===== src/rtl/lemming_hatch_ctrl.sv =====
// Hatch sequencer for the walker array: opens the hatch, releases lemmings one at a
// time over a valid/ready spawn handshake, and tallies saved/lost lemmings until done.
module lemming_hatch_ctrl #(
  parameter int unsigned NUM_LEM  = 8,
  parameter int unsigned GAP      = 4,
  parameter int unsigned OPEN_CYC = 3,
  parameter int unsigned CW       = $clog2(NUM_LEM + 1)
) (
  input  logic          clk,
  input  logic          areset_n,
  input  logic          start,
  input  logic          pause,
  input  logic          spawn_ready,
  input  logic          exit_pulse,
  input  logic          lost_pulse,
  output logic          spawn_valid,
  output logic          spawn_dir,
  output logic          hatch_open,
  output logic          busy,
  output logic          done,
  output logic [CW-1:0] released,
  output logic [CW-1:0] saved,
  output logic [CW-1:0] lost
);

  localparam int unsigned TMAX = (GAP > OPEN_CYC) ? GAP : OPEN_CYC;
  localparam int unsigned TW   = $clog2(TMAX + 1);
  localparam int unsigned SW   = CW + 1;

  typedef enum logic [2:0] {
    S_IDLE,
    S_OPENING,
    S_RELEASE,
    S_GAP,
    S_DRAIN,
    S_DONE
  } state_t;

  state_t        state_q, state_d;
  logic          dir_q, dir_d;
  logic [TW-1:0] tmr_q, tmr_d;
  logic [CW-1:0] rel_q, rel_d;
  logic [CW-1:0] saved_q, saved_d;
  logic [CW-1:0] lost_q, lost_d;
  logic          counting_c;

  // State and counter registers
  always_ff @(posedge clk or negedge areset_n) begin
    if (!areset_n) begin
      state_q <= S_IDLE;
      dir_q   <= 1'b0;
      tmr_q   <= '0;
      rel_q   <= '0;
      saved_q <= '0;
      lost_q  <= '0;
    end else begin
      state_q <= state_d;
      dir_q   <= dir_d;
      tmr_q   <= tmr_d;
      rel_q   <= rel_d;
      saved_q <= saved_d;
      lost_q  <= lost_d;
    end
  end

  // Next-state, timers and saturating tallies
  always_comb begin
    state_d    = state_q;
    dir_d      = dir_q;
    tmr_d      = tmr_q;
    rel_d      = rel_q;
    saved_d    = saved_q;
    lost_d     = lost_q;
    counting_c = (state_q != S_IDLE) && (state_q != S_DONE);

    if (counting_c) begin
      if (exit_pulse && (saved_q != CW'(NUM_LEM))) saved_d = saved_q + CW'(1);
      if (lost_pulse && (lost_q != CW'(NUM_LEM)))  lost_d  = lost_q + CW'(1);
    end

    case (state_q)
      S_IDLE, S_DONE: begin
        if (start) begin
          state_d = S_OPENING;
          rel_d   = '0;
          saved_d = '0;
          lost_d  = '0;
          dir_d   = 1'b0;
          tmr_d   = TW'(OPEN_CYC - 1);
        end
      end
      S_OPENING, S_GAP: begin
        if (!pause) begin
          if (tmr_q == '0) state_d = S_RELEASE;
          else             tmr_d   = tmr_q - TW'(1);
        end
      end
      S_RELEASE: begin
        // valid stays up regardless of pause until the walker array takes it
        if (spawn_ready) begin
          rel_d = rel_q + CW'(1);
          dir_d = ~dir_q;
          if ((SW'(rel_q) + SW'(1)) == SW'(NUM_LEM)) begin
            state_d = S_DRAIN;
          end else begin
            state_d = S_GAP;
            tmr_d   = TW'(GAP - 1);
          end
        end
      end
      S_DRAIN: begin
        if ((SW'(saved_d) + SW'(lost_d)) == SW'(NUM_LEM)) state_d = S_DONE;
      end
      default: state_d = S_IDLE;
    endcase
  end

  assign spawn_valid = (state_q == S_RELEASE);
  assign spawn_dir   = dir_q;
  assign hatch_open  = (state_q == S_OPENING) || (state_q == S_RELEASE) ||
                       (state_q == S_GAP)     || (state_q == S_DRAIN);
  assign busy        = (state_q != S_IDLE) && (state_q != S_DONE);
  assign done        = (state_q == S_DONE);
  assign released    = rel_q;
  assign saved       = saved_q;
  assign lost        = lost_q;

endmodule

===== config.mk =====
export PLATFORM = asap7
export DESIGN_NAME = lemming_hatch_ctrl
export DESIGN_NICKNAME = d
export VERILOG_FILES = /design/src/rtl/lemming_hatch_ctrl.sv
export SDC_FILE = /design/constraint.sdc
export NUM_CORES = 1
export LEC_CHECK = 0
export BUFFER_PORTS_ARGS = -buffer_cell BUFx4_ASAP7_75t_R
export CORE_ASPECT_RATIO = 1.5
export CORE_MARGIN = 1
export CORE_UTILIZATION = 38
export CORNER = BC
export CTS_BUF_LIST = BUFx8_ASAP7_75t_R
export DETAILED_ROUTE_END_ITERATION = 8
export RECOVER_POWER = 50
export SLEW_MARGIN = 0
export SYNTH_ARGS = -nofsm -noshare
export SYNTH_HDL_FRONTEND = slang
export SYNTH_SLANG_ARGS = --single-unit

===== constraint.sdc =====
# times in ps, capacitances in fF
create_clock -name clk -period 389 [get_ports clk]
set_input_delay 38.9 -clock clk [delete_from_list [all_inputs] [get_ports clk]]
set_output_delay 38.9 -clock clk [all_outputs]
set_load 2 [all_outputs]

======== Word level (Yosys, flattened, before mapping) ========
Cells that the tools add are included.
storage, ports and cells
  register bits after elaboration ......... 19
  output and inout bits ................... 17
  bits of input ports ..................... 7
  logic and storage cells ................. 73
cells by class
  reduce and logical (&&, ||, !) cells .... 16
  add/sub/neg operators ................... 6
  muxes and demuxes ....................... 27
  equal/unequal tests ..................... 17
  bitwise operators ....................... 1
operator list
  cell                   number
  $mux W4                10
  $mux W3                11
  $ne A2 B2 Y1 const B   7
  $add A4 B1 Y4 const B  3
  $pmux W3 S4            1
  $eq A5 B4 Y1 const B   2
  $pmux W3 S3            1
  $ne A4 B4 Y1 const B   2
  $pmux W4 S2            1
  $eq A3 B2 Y1 const B   2
  $eq A3 B3 Y1 const B   2
  $logic_not A3 Y1       2
  $reduce_and A6 Y1      1
  $reduce_bool A3 Y1     2
  $add A4 B1 Y5 const B  1
  $add A4 B4 Y5          1
  $reduce_and A5 Y1      1
  $reduce_or A2 Y1       2
  $eq A3 B1 Y1 const B   1
  $logic_and A1 B1 Y1    3
  $logic_or A1 B1 Y1     3
  $ne A3 B3 Y1 const B   1
  $reduce_and A3 Y1      1
  $sub A3 B1 Y3 const B  1
  other kinds (4)        5

======== Logic depth before layout (Yosys ltp) ========
Gate-level depths: netlist of the first run.
  depth after elaboration ................. 8
  depth in mapped cells ................... 9
  mapped depth without buffers ............ 8

======== Worst setup path after synthesis of the first run ========
OpenSTA, ideal clock, no wires.
  path kind ............................... reg-to-reg
  start point ............................. reg state_q[2]
  end point ............................... reg state_q[1]
  period minus slack after synthesis ...... 237.6 ps
  cell stages (with the launch flop) ...... 10
  buffers on the path ..................... 1
  slack ................................... 151.4 ps
  library setup time ...................... 5.2 ps
  data arrival time ....................... 232.4 ps
  data required time ...................... 383.8 ps
  cell sequence ........................... DFFASRHQNx1 > BUFx6f > XOR2x2 > OA211x2 > XNOR2x2 > XNOR2x1 > OR3x1 > AO22x2 > OA211x2 > AO21x2
on the way
  word-level cells in the longest chain between the ends .. 7
ends and longest elaborated chain
  what                                                       line  text
  start, declared                                            39    state_t state_q, state_d;
  start signal, assigned                                     57    state_q <= state_d;
  $ne A3 B3 Y1 / $reduce_bool A3 Y1 (equally long branches)  74    counting_c = (state_q != S_IDLE) && (state_q != S_DONE);
  $logic_and A1 B1 Y1                                        74
  $mux W4                                                    76    if (counting_c) begin
  $add A4 B4 Y5                                              112   if ((SW'(saved_d) + SW'(lost_d)) == SW'(NUM_LEM)) state_d = S_DONE;
  $eq A5 B4 Y1                                               112
  $ne A2 B2 Y1 (no source line)                              -
  $reduce_and A5 Y1 (no source line)                         -
Several ways; a longest one is shown, not always the timed one.
A chain may end at the register's enable or synchronous reset.

======== Worst setup path in the final report of the first run ========
  start point ............................. reg state_q[0]
  end point ............................... reg state_q[1]
Same word-level chain as after synthesis.

==> results of run 1 <==
## kinds of logic (layout without fill, tap and decap cells)
family,count (synthesis),count (layout)
AOI/OAI and AO/OA,47,47
and+or+nand+nor,43,43
buffers and inverters,28,51
DFF,19,19
xor gates and xnor gates,11,11
other,1,19
## Yosys cell counts, types with 2 or more instances
cell | count | area, sq um
INVx1 | 22 | 0.962
DFFASRHQNx1 | 19 | 7.20
AO21x1 | 12 | 1.05
AND2x2 | 11 | 0.962
NOR2x1 | 10 | 0.875
OA211x2 | 7 | 0.816
OR3x1 | 7 | 0.612
XNOR2x2 | 7 | 1.12
OAI21x1 | 6 | 0.700
AOI21x1 | 5 | 0.583
OA21x2 | 5 | 0.510
AND4x1 | 4 | 0.408
AND3x1 | 3 | 0.262
AO32x1 | 3 | 0.350
BUFx2 | 3 | 0.219
NAND2x1 | 3 | 0.262
XNOR2x1 | 3 | 0.525
AO22x1 | 2 | 0.262
OAI22x1 | 2 | 0.292
OR4x1 | 2 | 0.204
## through the flow
step / util / power, W / hold WS, ps
floorplan: - / 0.000390 / 22.0
global placement: 0.486 / 0.000453 / 36.9
detailed placement: 0.486 / 0.000456 / 37.4
CTS: 0.497 / 0.000517 / 9.96
global route: 0.497 / 0.000534 / 13.8
finish: 0.497 / 0.000514 / 12.3
## layer usage
metal | up-vias | global-route usage | part of all wire
M6 | 0 | 0 | 0
M1 | 565 | - | -
M4 | 14 | 0.0211 | 0.085
M3 | 61 | 0.138 | 0.57
M2 | 817 | 0.110 | 0.31
M7 | - | 0 | 0
M5 | 0 | 0.0200 | 0.025
## path summary, 6_finish.rpt
| path | from | end | slack [ps] |
|---|---|---|---|
| worst max register to register | state_q[0] | state_q[1] | 118 |
| max in group asynchronous | areset_n | lost[2] | 363 |
| worst min register to register | tmr_q[2] | tmr_q[2] | 38 |
| min in group clk | start | state_q[2] | 19 |
| worst min-delay path | areset_n | spawn_dir | 12 |
| worst max-delay path | state_q[0] | state_q[1] | 118 |
## flip-flops by register name, indices dropped and copies added, names as in the netlist
| name | flops |
|---|---|
| released | 4 |
| lost | 4 |
| spawn_dir | 1 |
| saved | 4 |
| tmr_q | 3 |
| state_q | 3 |
## cell type report
class | count | area, sq um | area share
Multi-Input combinational cell | 101 | 11.1 | 0.445
Sequential cell | 19 | 7.20 | 0.288
Timing Repair Buffer | 24 | 2.41 | 0.0962
Tap cell | 64 | 1.87 | 0.0746
Inverter | 23 | 1.02 | 0.0408
Tie cell | 19 | 0.831 | 0.0332
Clock buffer | 3 | 0.525 | 0.0210
Clock inverter | 1 | 0.0437 | 0.00175
## critical path: cells and delay by family, from the launching register on
| family | cells | cell delay (ps) |
|---|---|---|
| simple gates | 1 | 20 |
| xor+xnor | 3 | 90 |
| compound gates | 4 | 83 |
| flops | 1 | 71 |
## power by group
| group | switching, W | total, W | internal, W |
|---|---|---|---|
| Combinational | 0.000156 | 0.000317 | 0.000161 |
| Clock | 0.0000233 | 0.0000589 | 0.0000356 |
| Sequential | 0.0000415 | 0.000138 | 0.0000962 |
| Total | 0.000221 | 0.000514 | 0.000293 |
==> impl_results.md, run 1 <==
- Outcome: complete, no violations
- Fill cell count: 288
- M4 Routed Length: 34 microns
- Layout overhead on the synthesized area: 26.1%
- RSZ-0062 raised after global routing: false
- Endpoints failing hold: 0
- Post-synth top flop: DFFASRHQNx1
- CTS Buf Count: 3
- Largest net degree at the start of global routing: 20
- Commonest non-fill, non-tap cells in the layout: INVx1 (23), BUFx4 (22), DFFASRHQNx1 (19), TIEHIx1 (19), AO21x1 (12)
- Setup-failing EPs final: 0
- Synth warn: 1
- Tcrit/Tclk final: 0.696
- DR vias: 1457
- Post-synthesis simple-gate area fraction: 0.201
- Final Skew: 1.41 ps
- Cells on worst reg2reg path: 8
- Global Route Usage Sum: 0.0601
- Placed cell count: 250
- Die Wd: 7.90 microns
- Synthesized flop and latch total: 19
- Finished Cell Area: 25.0 sq um
- Cell Rows: 32
- Die area: 85.7 sq um
- CTS clock-pin slew for the worst setup and hold paths: 11 ps
- Compound-gate portion of the synthesized area: 0.269
- Routed M3 length: 228 microns
- Htree depth: 1
- Syn Inst Count: 149
- Unique masters post-synth: 33
- Residual DRC count: 0
- Max Root-Sink Buffers: 2
- Per-cell routed wire length: 1.57 microns
- Placed Area: 24.5 sq um
- Pwr Density: 20500 nW/um^2
- Cell Chain, Critical Path: XOR2x2 > OA211x2 > XNOR2x2 > XNOR2x1 > OR3x1 > AO22x2 > OA211x2 > AO21x2
- GR Overflow Total: 0
- Input/output buffers: 23
- Xor and xnor area share after synthesis: 0.0911
- Required @ worst endpoint: 419 ps
- Max stage delay on crit path: 71 ps
- Clock Sinks: 19
- DP Worst Slack: 120 ps
- Fmax: 3.69 GHz
- Core area: 50.4 sq um
- Post_cts resized: 0
- Dpl hpwl: 326 microns
- Die Y: 10.9 microns
- Slowest cell on the critical path: DFFASRHQNx1
- Share of cells above drive strength 1: 0.342
- Final ANT Viol Nets: 0
- Final setup TNS: 0 ps
- Final count of pins violating max slew: 0
- Leakage power: 13.0 nW
- Max-slew headroom at the worst pin: 0.765
- CTS root buf: BUFx8
- Post-route minimum period: 271 ps
- Post-CTS setup repair buffer count: 0
- Placer Congestion: 0.505
- Critical path launch point type: flop
- WL final: 398 microns
- Vias per cell: 5.74
- Setup crit end kind: flop
- Worst skew pair latency: 34 ps
- Crit path DAT: 301 ps
- Antenna diodes: 0
- Top Ports: 24
- Adder-cell area share of the yosys netlist: 0
- Hold-fix buffers, CTS: 0
- Final non-filler cell total: 254
- Max cap viols: 0
- Initial core utilization: 0.394
- Commonest non-fill, non-tap cell in the layout: INVx1
- Post-route setup slack: 118 ps
- M2 wire length: 124 microns
- DR iter-0 viols: 25
- Worst-Margin Slew: 75.3 ps
- Post-synth ARST share: 1.00
- Drt pass-1 iters: 3
- Largest family of logic cells by synthesized area: compound AO/OA/AOI/OAI gates
- CTS tree: done
- Final layout net count: 198
- Worst hold path type: input pin to async pin
- Mapped Area: 19.8 sq um
- Vias in the first global route: 1484
- First-pass GRT wire length: 659 microns
- Peak VDD IR: 0.00664 V
- Avg Cell Area, Syn: 0.133 sq um
- Max Fanout on Critical Path: 12
- Crit path kind: flop to flop
- Worst path most repeated cell: OA211x2
- Seq/Total Area, Yosys: 0.363
Power figures use the tool's default switching activity.
==> run 2, diff against run 1 <==
==> constraint.sdc (replaced) <==
# times in ps, capacitances in fF
create_clock -name clk -period 265 [get_ports clk]
set_input_delay 26.5 -clock clk [delete_from_list [all_inputs] [get_ports clk]]
set_output_delay 26.5 -clock clk [all_outputs]
set_load 2 [all_outputs]
==> run 2 against run 1 <==
Largest power group unchanged; non-clock buffer count rose by 4; cell count rose by 1.6%; sequential cell count unchanged; critical path type unchanged; register-to-register slack lost 97 ps; critical endpoint unchanged; sequential share of layout area decreased by 0.38 points.
==> impl_results.md, run 2 (synthesized netlist as in run 1, its figures left out) <==
- Max Fanout on Critical Path: 5
- Placed cell count: 253
- Slowest cell on the critical path: DFFASRHQNx1
- Cell Rows: 32
- Cell Chain, Critical Path: XOR2x2 > OA211x2 > XNOR2x2 > XNOR2x1 > OR3x1 > AO22x2 > OA211x2 > AO21x2
- Die area: 85.7 sq um
- Htree depth: 1
- Crit path DAT: 273 ps
- Fmax: 4.11 GHz
- Fill cell count: 271
- Final setup TNS: 0 ps
- Worst hold margin: 6.63 ps
- Initial core utilization: 0.394
- Area of the multi-input gates: 11.1 sq um
- Max cap viols: 0
- Vias per cell: 5.61
- Final count of pins violating max slew: 0
- Post-route setup slack: 21.8 ps
- Post-CTS setup repair buffer count: 0
- CTS tree: done
- Leakage power: 13.3 nW
- CTS root buf: BUFx8
- DP Worst Slack: 23.7 ps
- Top Ports: 24
- Dpl hpwl: 320 microns
- Final non-filler cell total: 258
- Drt pass-1 iters: 4
- Final Skew: 1.21 ps
- Max Root-Sink Buffers: 2
- Setup-failing EPs final: 0
- Commonest non-fill, non-tap cells in the layout: INVx1 (23), BUFx4 (22), DFFASRHQNx1 (19), TIEHIx1 (19), AO21x1 (12)
- GR Overflow Total: 0
- RSZ-0062 raised after global routing: false
- DR vias: 1448
- Die Wd: 7.90 microns
- Per-cell routed wire length: 1.52 microns
- Post-route minimum period: 243 ps
- Clock Sinks: 19
- Antenna diodes: 0
- Final layout net count: 202
- Worst-Margin Slew: 61.9 ps
- CTS Buf Count: 3
- Layout overhead on the synthesized area: 27.8%
- WL final: 391 microns
- Worst skew pair latency: 34 ps
- Die Y: 10.9 microns
- Tcrit/Tclk final: 0.918
- Core area: 50.4 sq um
- Critical path launch point type: flop
- Post-layout util: 0.503
- Global Route Usage Sum: 0.0597
- Share of cells above drive strength 1: 0.356
- Crit path kind: flop to flop
- Commonest non-fill, non-tap cell in the layout: INVx1
- Placer Congestion: 0.507
- DR iter-0 viols: 52
- Max stage delay on crit path: 52 ps
- Endpoints failing hold: 0
- Final ANT Viol Nets: 0
- Required @ worst endpoint: 295 ps
- Worst path most repeated cell: OA211x2
- CTS clock-pin slew for the worst setup and hold paths: 11 ps
- Vias in the first global route: 1477
- Largest net degree at the start of global routing: 20
- Seq. cell area: 7.20 sq um
- Peak VDD IR: 0.0124 V
- Worst hold path type: input pin to flop
- Post_cts resized: 0
- Outcome: complete, no violations
- Input/output buffers: 23
- Max-slew headroom at the worst pin: 0.807
- Residual DRC count: 0
- First-pass GRT wire length: 664 microns
- Pwr Density: 30200 nW/um^2
- Setup crit end kind: flop
-- run 2: cell count changes in the layout (fill, tap and decap cells not counted), sizes merged --
cell / change
BUF: +4
-- run 2: what timing repair did --
item	in CTS	in global routing
hold endpoints to repair	19	0
endpoints found under the setup margin	0	0
hold buffers	1	0
-- run 2: cell type report --
class,instances,area share
multi-input cells,101,0.439
flip-flops and latches,19,0.284
clock inverters,1,0.00173
repair buffers,28,0.108
clock buffers,3,0.0207
well taps,64,0.0736
inverters,23,0.0403
tie cells,19,0.0328
-- run 2: per-stage QoR --
| step | total power (W) | instance area (sq um) |
|---|---|---|
| after floorplan | 0.000573 | 20.6 |
| after global placement | 0.000676 | 24.7 |
| after detailed placement | 0.000681 | 24.7 |
| after CTS | 0.000771 | 25.4 |
| after global routing | 0.000796 | 25.4 |
| final | 0.000765 | 25.4 |
-- run 2: critical path: cells and delay by family (launching register included) --
kind                      cells  cell delay [ps]
and+or+nand+nor               1               21
AOI/OAI and AO/OA             4               83
DFF                           1               52
xor gates and xnor gates      3               83
-- run 2: worst paths after layout --
path	startpoint	end	slack (ps)	cells past startpoint
worst min-delay path	start	state_q[2]	7	2
max in group asynchronous	areset_n	saved[2]	240	2
min in group asynchronous	areset_n	spawn_dir	12	2
worst max-delay path	state_q[0]	state_q[1]	22	8
worst max register to register	state_q[0]	state_q[1]	22	8
worst min register to register	tmr_q[2]	tmr_q[2]	38	1
-- run 2: routing by layer --
layer / vias up / routed length (microns) / track usage
M7: - / 0 / 0
M6: 0 / 0 / 0
M5: 0 / 6 / 0.0153
M4: 9 / 32 / 0.0216
M3: 52 / 223 / 0.139
M2: 813 / 129 / 0.111
M1: 574 / - / -
-- run 2: power breakdown --
part	switching (W)	total [W]	internal, W
Combinational	0.000245	0.000491	0.000246
Clock	0.0000356	0.0000878	0.0000522
Sequential	0.0000453	0.000186	0.000141
Total	0.000326	0.000765	0.000440
==> run 3, diff against run 2 <==
--- a/config.mk
+++ b/config.mk
@@ -12,6 +12,7 @@
 export CORNER = BC
 export CTS_BUF_LIST = BUFx8_ASAP7_75t_R
 export DETAILED_ROUTE_END_ITERATION = 8
+export PLACE_DENSITY_LB_ADDON = 0.1
 export RECOVER_POWER = 50
 export SLEW_MARGIN = 0
 export SYNTH_ARGS = -nofsm -noshare
==> run 3 against run 2 <==
Critical path depth unchanged; count of clock-buffer cells in the layout unchanged; global-route usage barely moved; sequential power about the same; critical path type unchanged; critical endpoint unchanged; largest cell class unchanged; largest power group unchanged.
==> impl_results.md, run 3 (synthesized netlist as in run 1, its figures left out) <==
- Final count of pins violating max slew: 0
- Seq. cell area: 7.20 sq um
- Worst hold margin: 6.50 ps
- Per-cell routed wire length: 1.53 microns
- Worst hold path type: input pin to flop
- Global Route Usage Sum: 0.0600
- Post-layout util: 0.503
- Worst path most repeated cell: OA211x2
- CTS Buf Count: 3
- Die area: 85.7 sq um
- Die Wd: 7.90 microns
- Input/output buffers: 23
- Worst-Margin Slew: 63.5 ps
- CTS tree: done
- Area of the multi-input gates: 11.1 sq um
- Cell Rows: 32
- Final non-filler cell total: 258
- Largest net degree at the start of global routing: 20
- Peak VDD IR: 0.0115 V
- Fill cell count: 276
- First-pass GRT wire length: 670 microns
- Htree depth: 1
- Max stage delay on crit path: 52 ps
- Endpoints failing hold: 0
- Outcome: complete, no violations
- CTS root buf: BUFx8
- Post-route minimum period: 243 ps
- Share of cells above drive strength 1: 0.356
- M2 wire length: 124 microns
- Setup crit end kind: flop
- Clock Sinks: 19
- Required @ worst endpoint: 295 ps
- Fmax: 4.11 GHz
- RSZ-0062 raised after global routing: false
- Post-CTS setup repair buffer count: 0
- Final ANT Viol Nets: 0
- DR vias: 1484
- Slowest cell on the critical path: DFFASRHQNx1
- Max-slew headroom at the worst pin: 0.802
- Antenna diodes: 0
- Placed cell count: 253
- Crit path kind: flop to flop
- Commonest non-fill, non-tap cell in the layout: INVx1
- Top Ports: 24
- Max cap viols: 0
- Routed M3 length: 233 microns
- Core area: 50.4 sq um
- Drt pass-1 iters: 2
- Layout overhead on the synthesized area: 27.8%
- Die Y: 10.9 microns
- Critical path launch point type: flop
- Dpl hpwl: 320 microns
- Leakage power: 13.3 nW
- Final layout net count: 202
- Commonest non-fill, non-tap cells in the layout: INVx1 (23), BUFx4 (22), DFFASRHQNx1 (19), TIEHIx1 (19), AO21x1 (12)
- DR iter-0 viols: 12
- Cell Chain, Critical Path: XOR2x2 > OA211x2 > XNOR2x2 > XNOR2x1 > OR3x1 > AO22x2 > OA211x2 > AO21x2
- Tcrit/Tclk final: 0.919
- Max Fanout on Critical Path: 5
- Placer Congestion: 0.528
- Vias per cell: 5.75
- Setup-failing EPs final: 0
- Residual DRC count: 0
- M4 Routed Length: 27 microns
- Crit path DAT: 273 ps
- Worst skew pair latency: 34 ps
- Power Total: 0.000767 W
- Max Root-Sink Buffers: 2
- Final setup TNS: 0 ps
- Initial core utilization: 0.394
- Pwr Density: 30200 nW/um^2
- CTS clock-pin slew for the worst setup and hold paths: 11 ps
- Vias in the first global route: 1553
- WL final: 395 microns
- GR Overflow Total: 0
- Final Skew: 1.38 ps
==> run 3: cell counts in the layout (fill, tap and decap cells not counted) <==
No cell type changed its count.
==> run 3: area by class of cell <==
| cell class | instances | area share |
|---|---|---|
| multi-input combinational | 101 | 0.439 |
| sequential | 19 | 0.284 |
| timing repair buffer | 28 | 0.108 |
| tap | 64 | 0.0736 |
| inverter | 23 | 0.0403 |
| tie | 19 | 0.0328 |
| clock buffer | 3 | 0.0207 |
| clock inverter | 1 | 0.00173 |
==> run 3: worst max-delay path: cells and delay by family, from the launching register on <==
family,cells,cell delay [ps]
AOI/OAI and AO/OA,4,83
and+or+nand+nor,1,21
DFF,1,52
xor gates and xnor gates,3,83
==> run 3: worst paths after layout <==
kind | from | end | slack, ps | depth (start not counted)
max in group asynchronous | areset_n | lost[2] | 240 | 2
max reg2reg | state_q[0] | state_q[1] | 22 | 8
min | start | state_q[2] | 7 | 2
min reg2reg | tmr_q[2] | tmr_q[2] | 38 | 1
max | state_q[0] | state_q[1] | 22 | 8
min in group asynchronous | areset_n | spawn_dir | 10 | 2
==> run 3: timing repair <==
item                                   CTS  global route
resized for setup                        0             0
setup endpoints to repair                0             0
hold buffers                             1             0
endpoints found under the hold margin   15             0
==> run 3: routing by layer <==
layer | track usage | vias up | part of all wire
M1 | - | 574 | -
M2 | 0.104 | 844 | 0.31
M3 | 0.147 | 54 | 0.59
M4 | 0.0176 | 12 | 0.068
M5 | 0.0162 | 0 | 0.025
M6 | 0 | 0 | 0
M7 | 0 | - | 0
==> run 3: where the power goes <==
part / leakage [nW] / internal [W] / total, W / switching [W]
clock network: 0.473 / 0.0000522 / 0.0000874 / 0.0000352
logic: 10.7 / 0.000247 / 0.000493 / 0.000246
registers: 2.05 / 0.000141 / 0.000187 / 0.0000455
total: 13.3 / 0.000440 / 0.000767 / 0.000327
==> run 3: stage by stage <==
stage	area [sq um]	setup slack, ps
2_1_floorplan	20.6	27.4
3_3_place_gp	24.7	25.4
3_5_place_dp	24.7	24.1
4_1_cts	25.4	21.1
5_1_grt	25.4	16.2
6_report	25.4	21.6
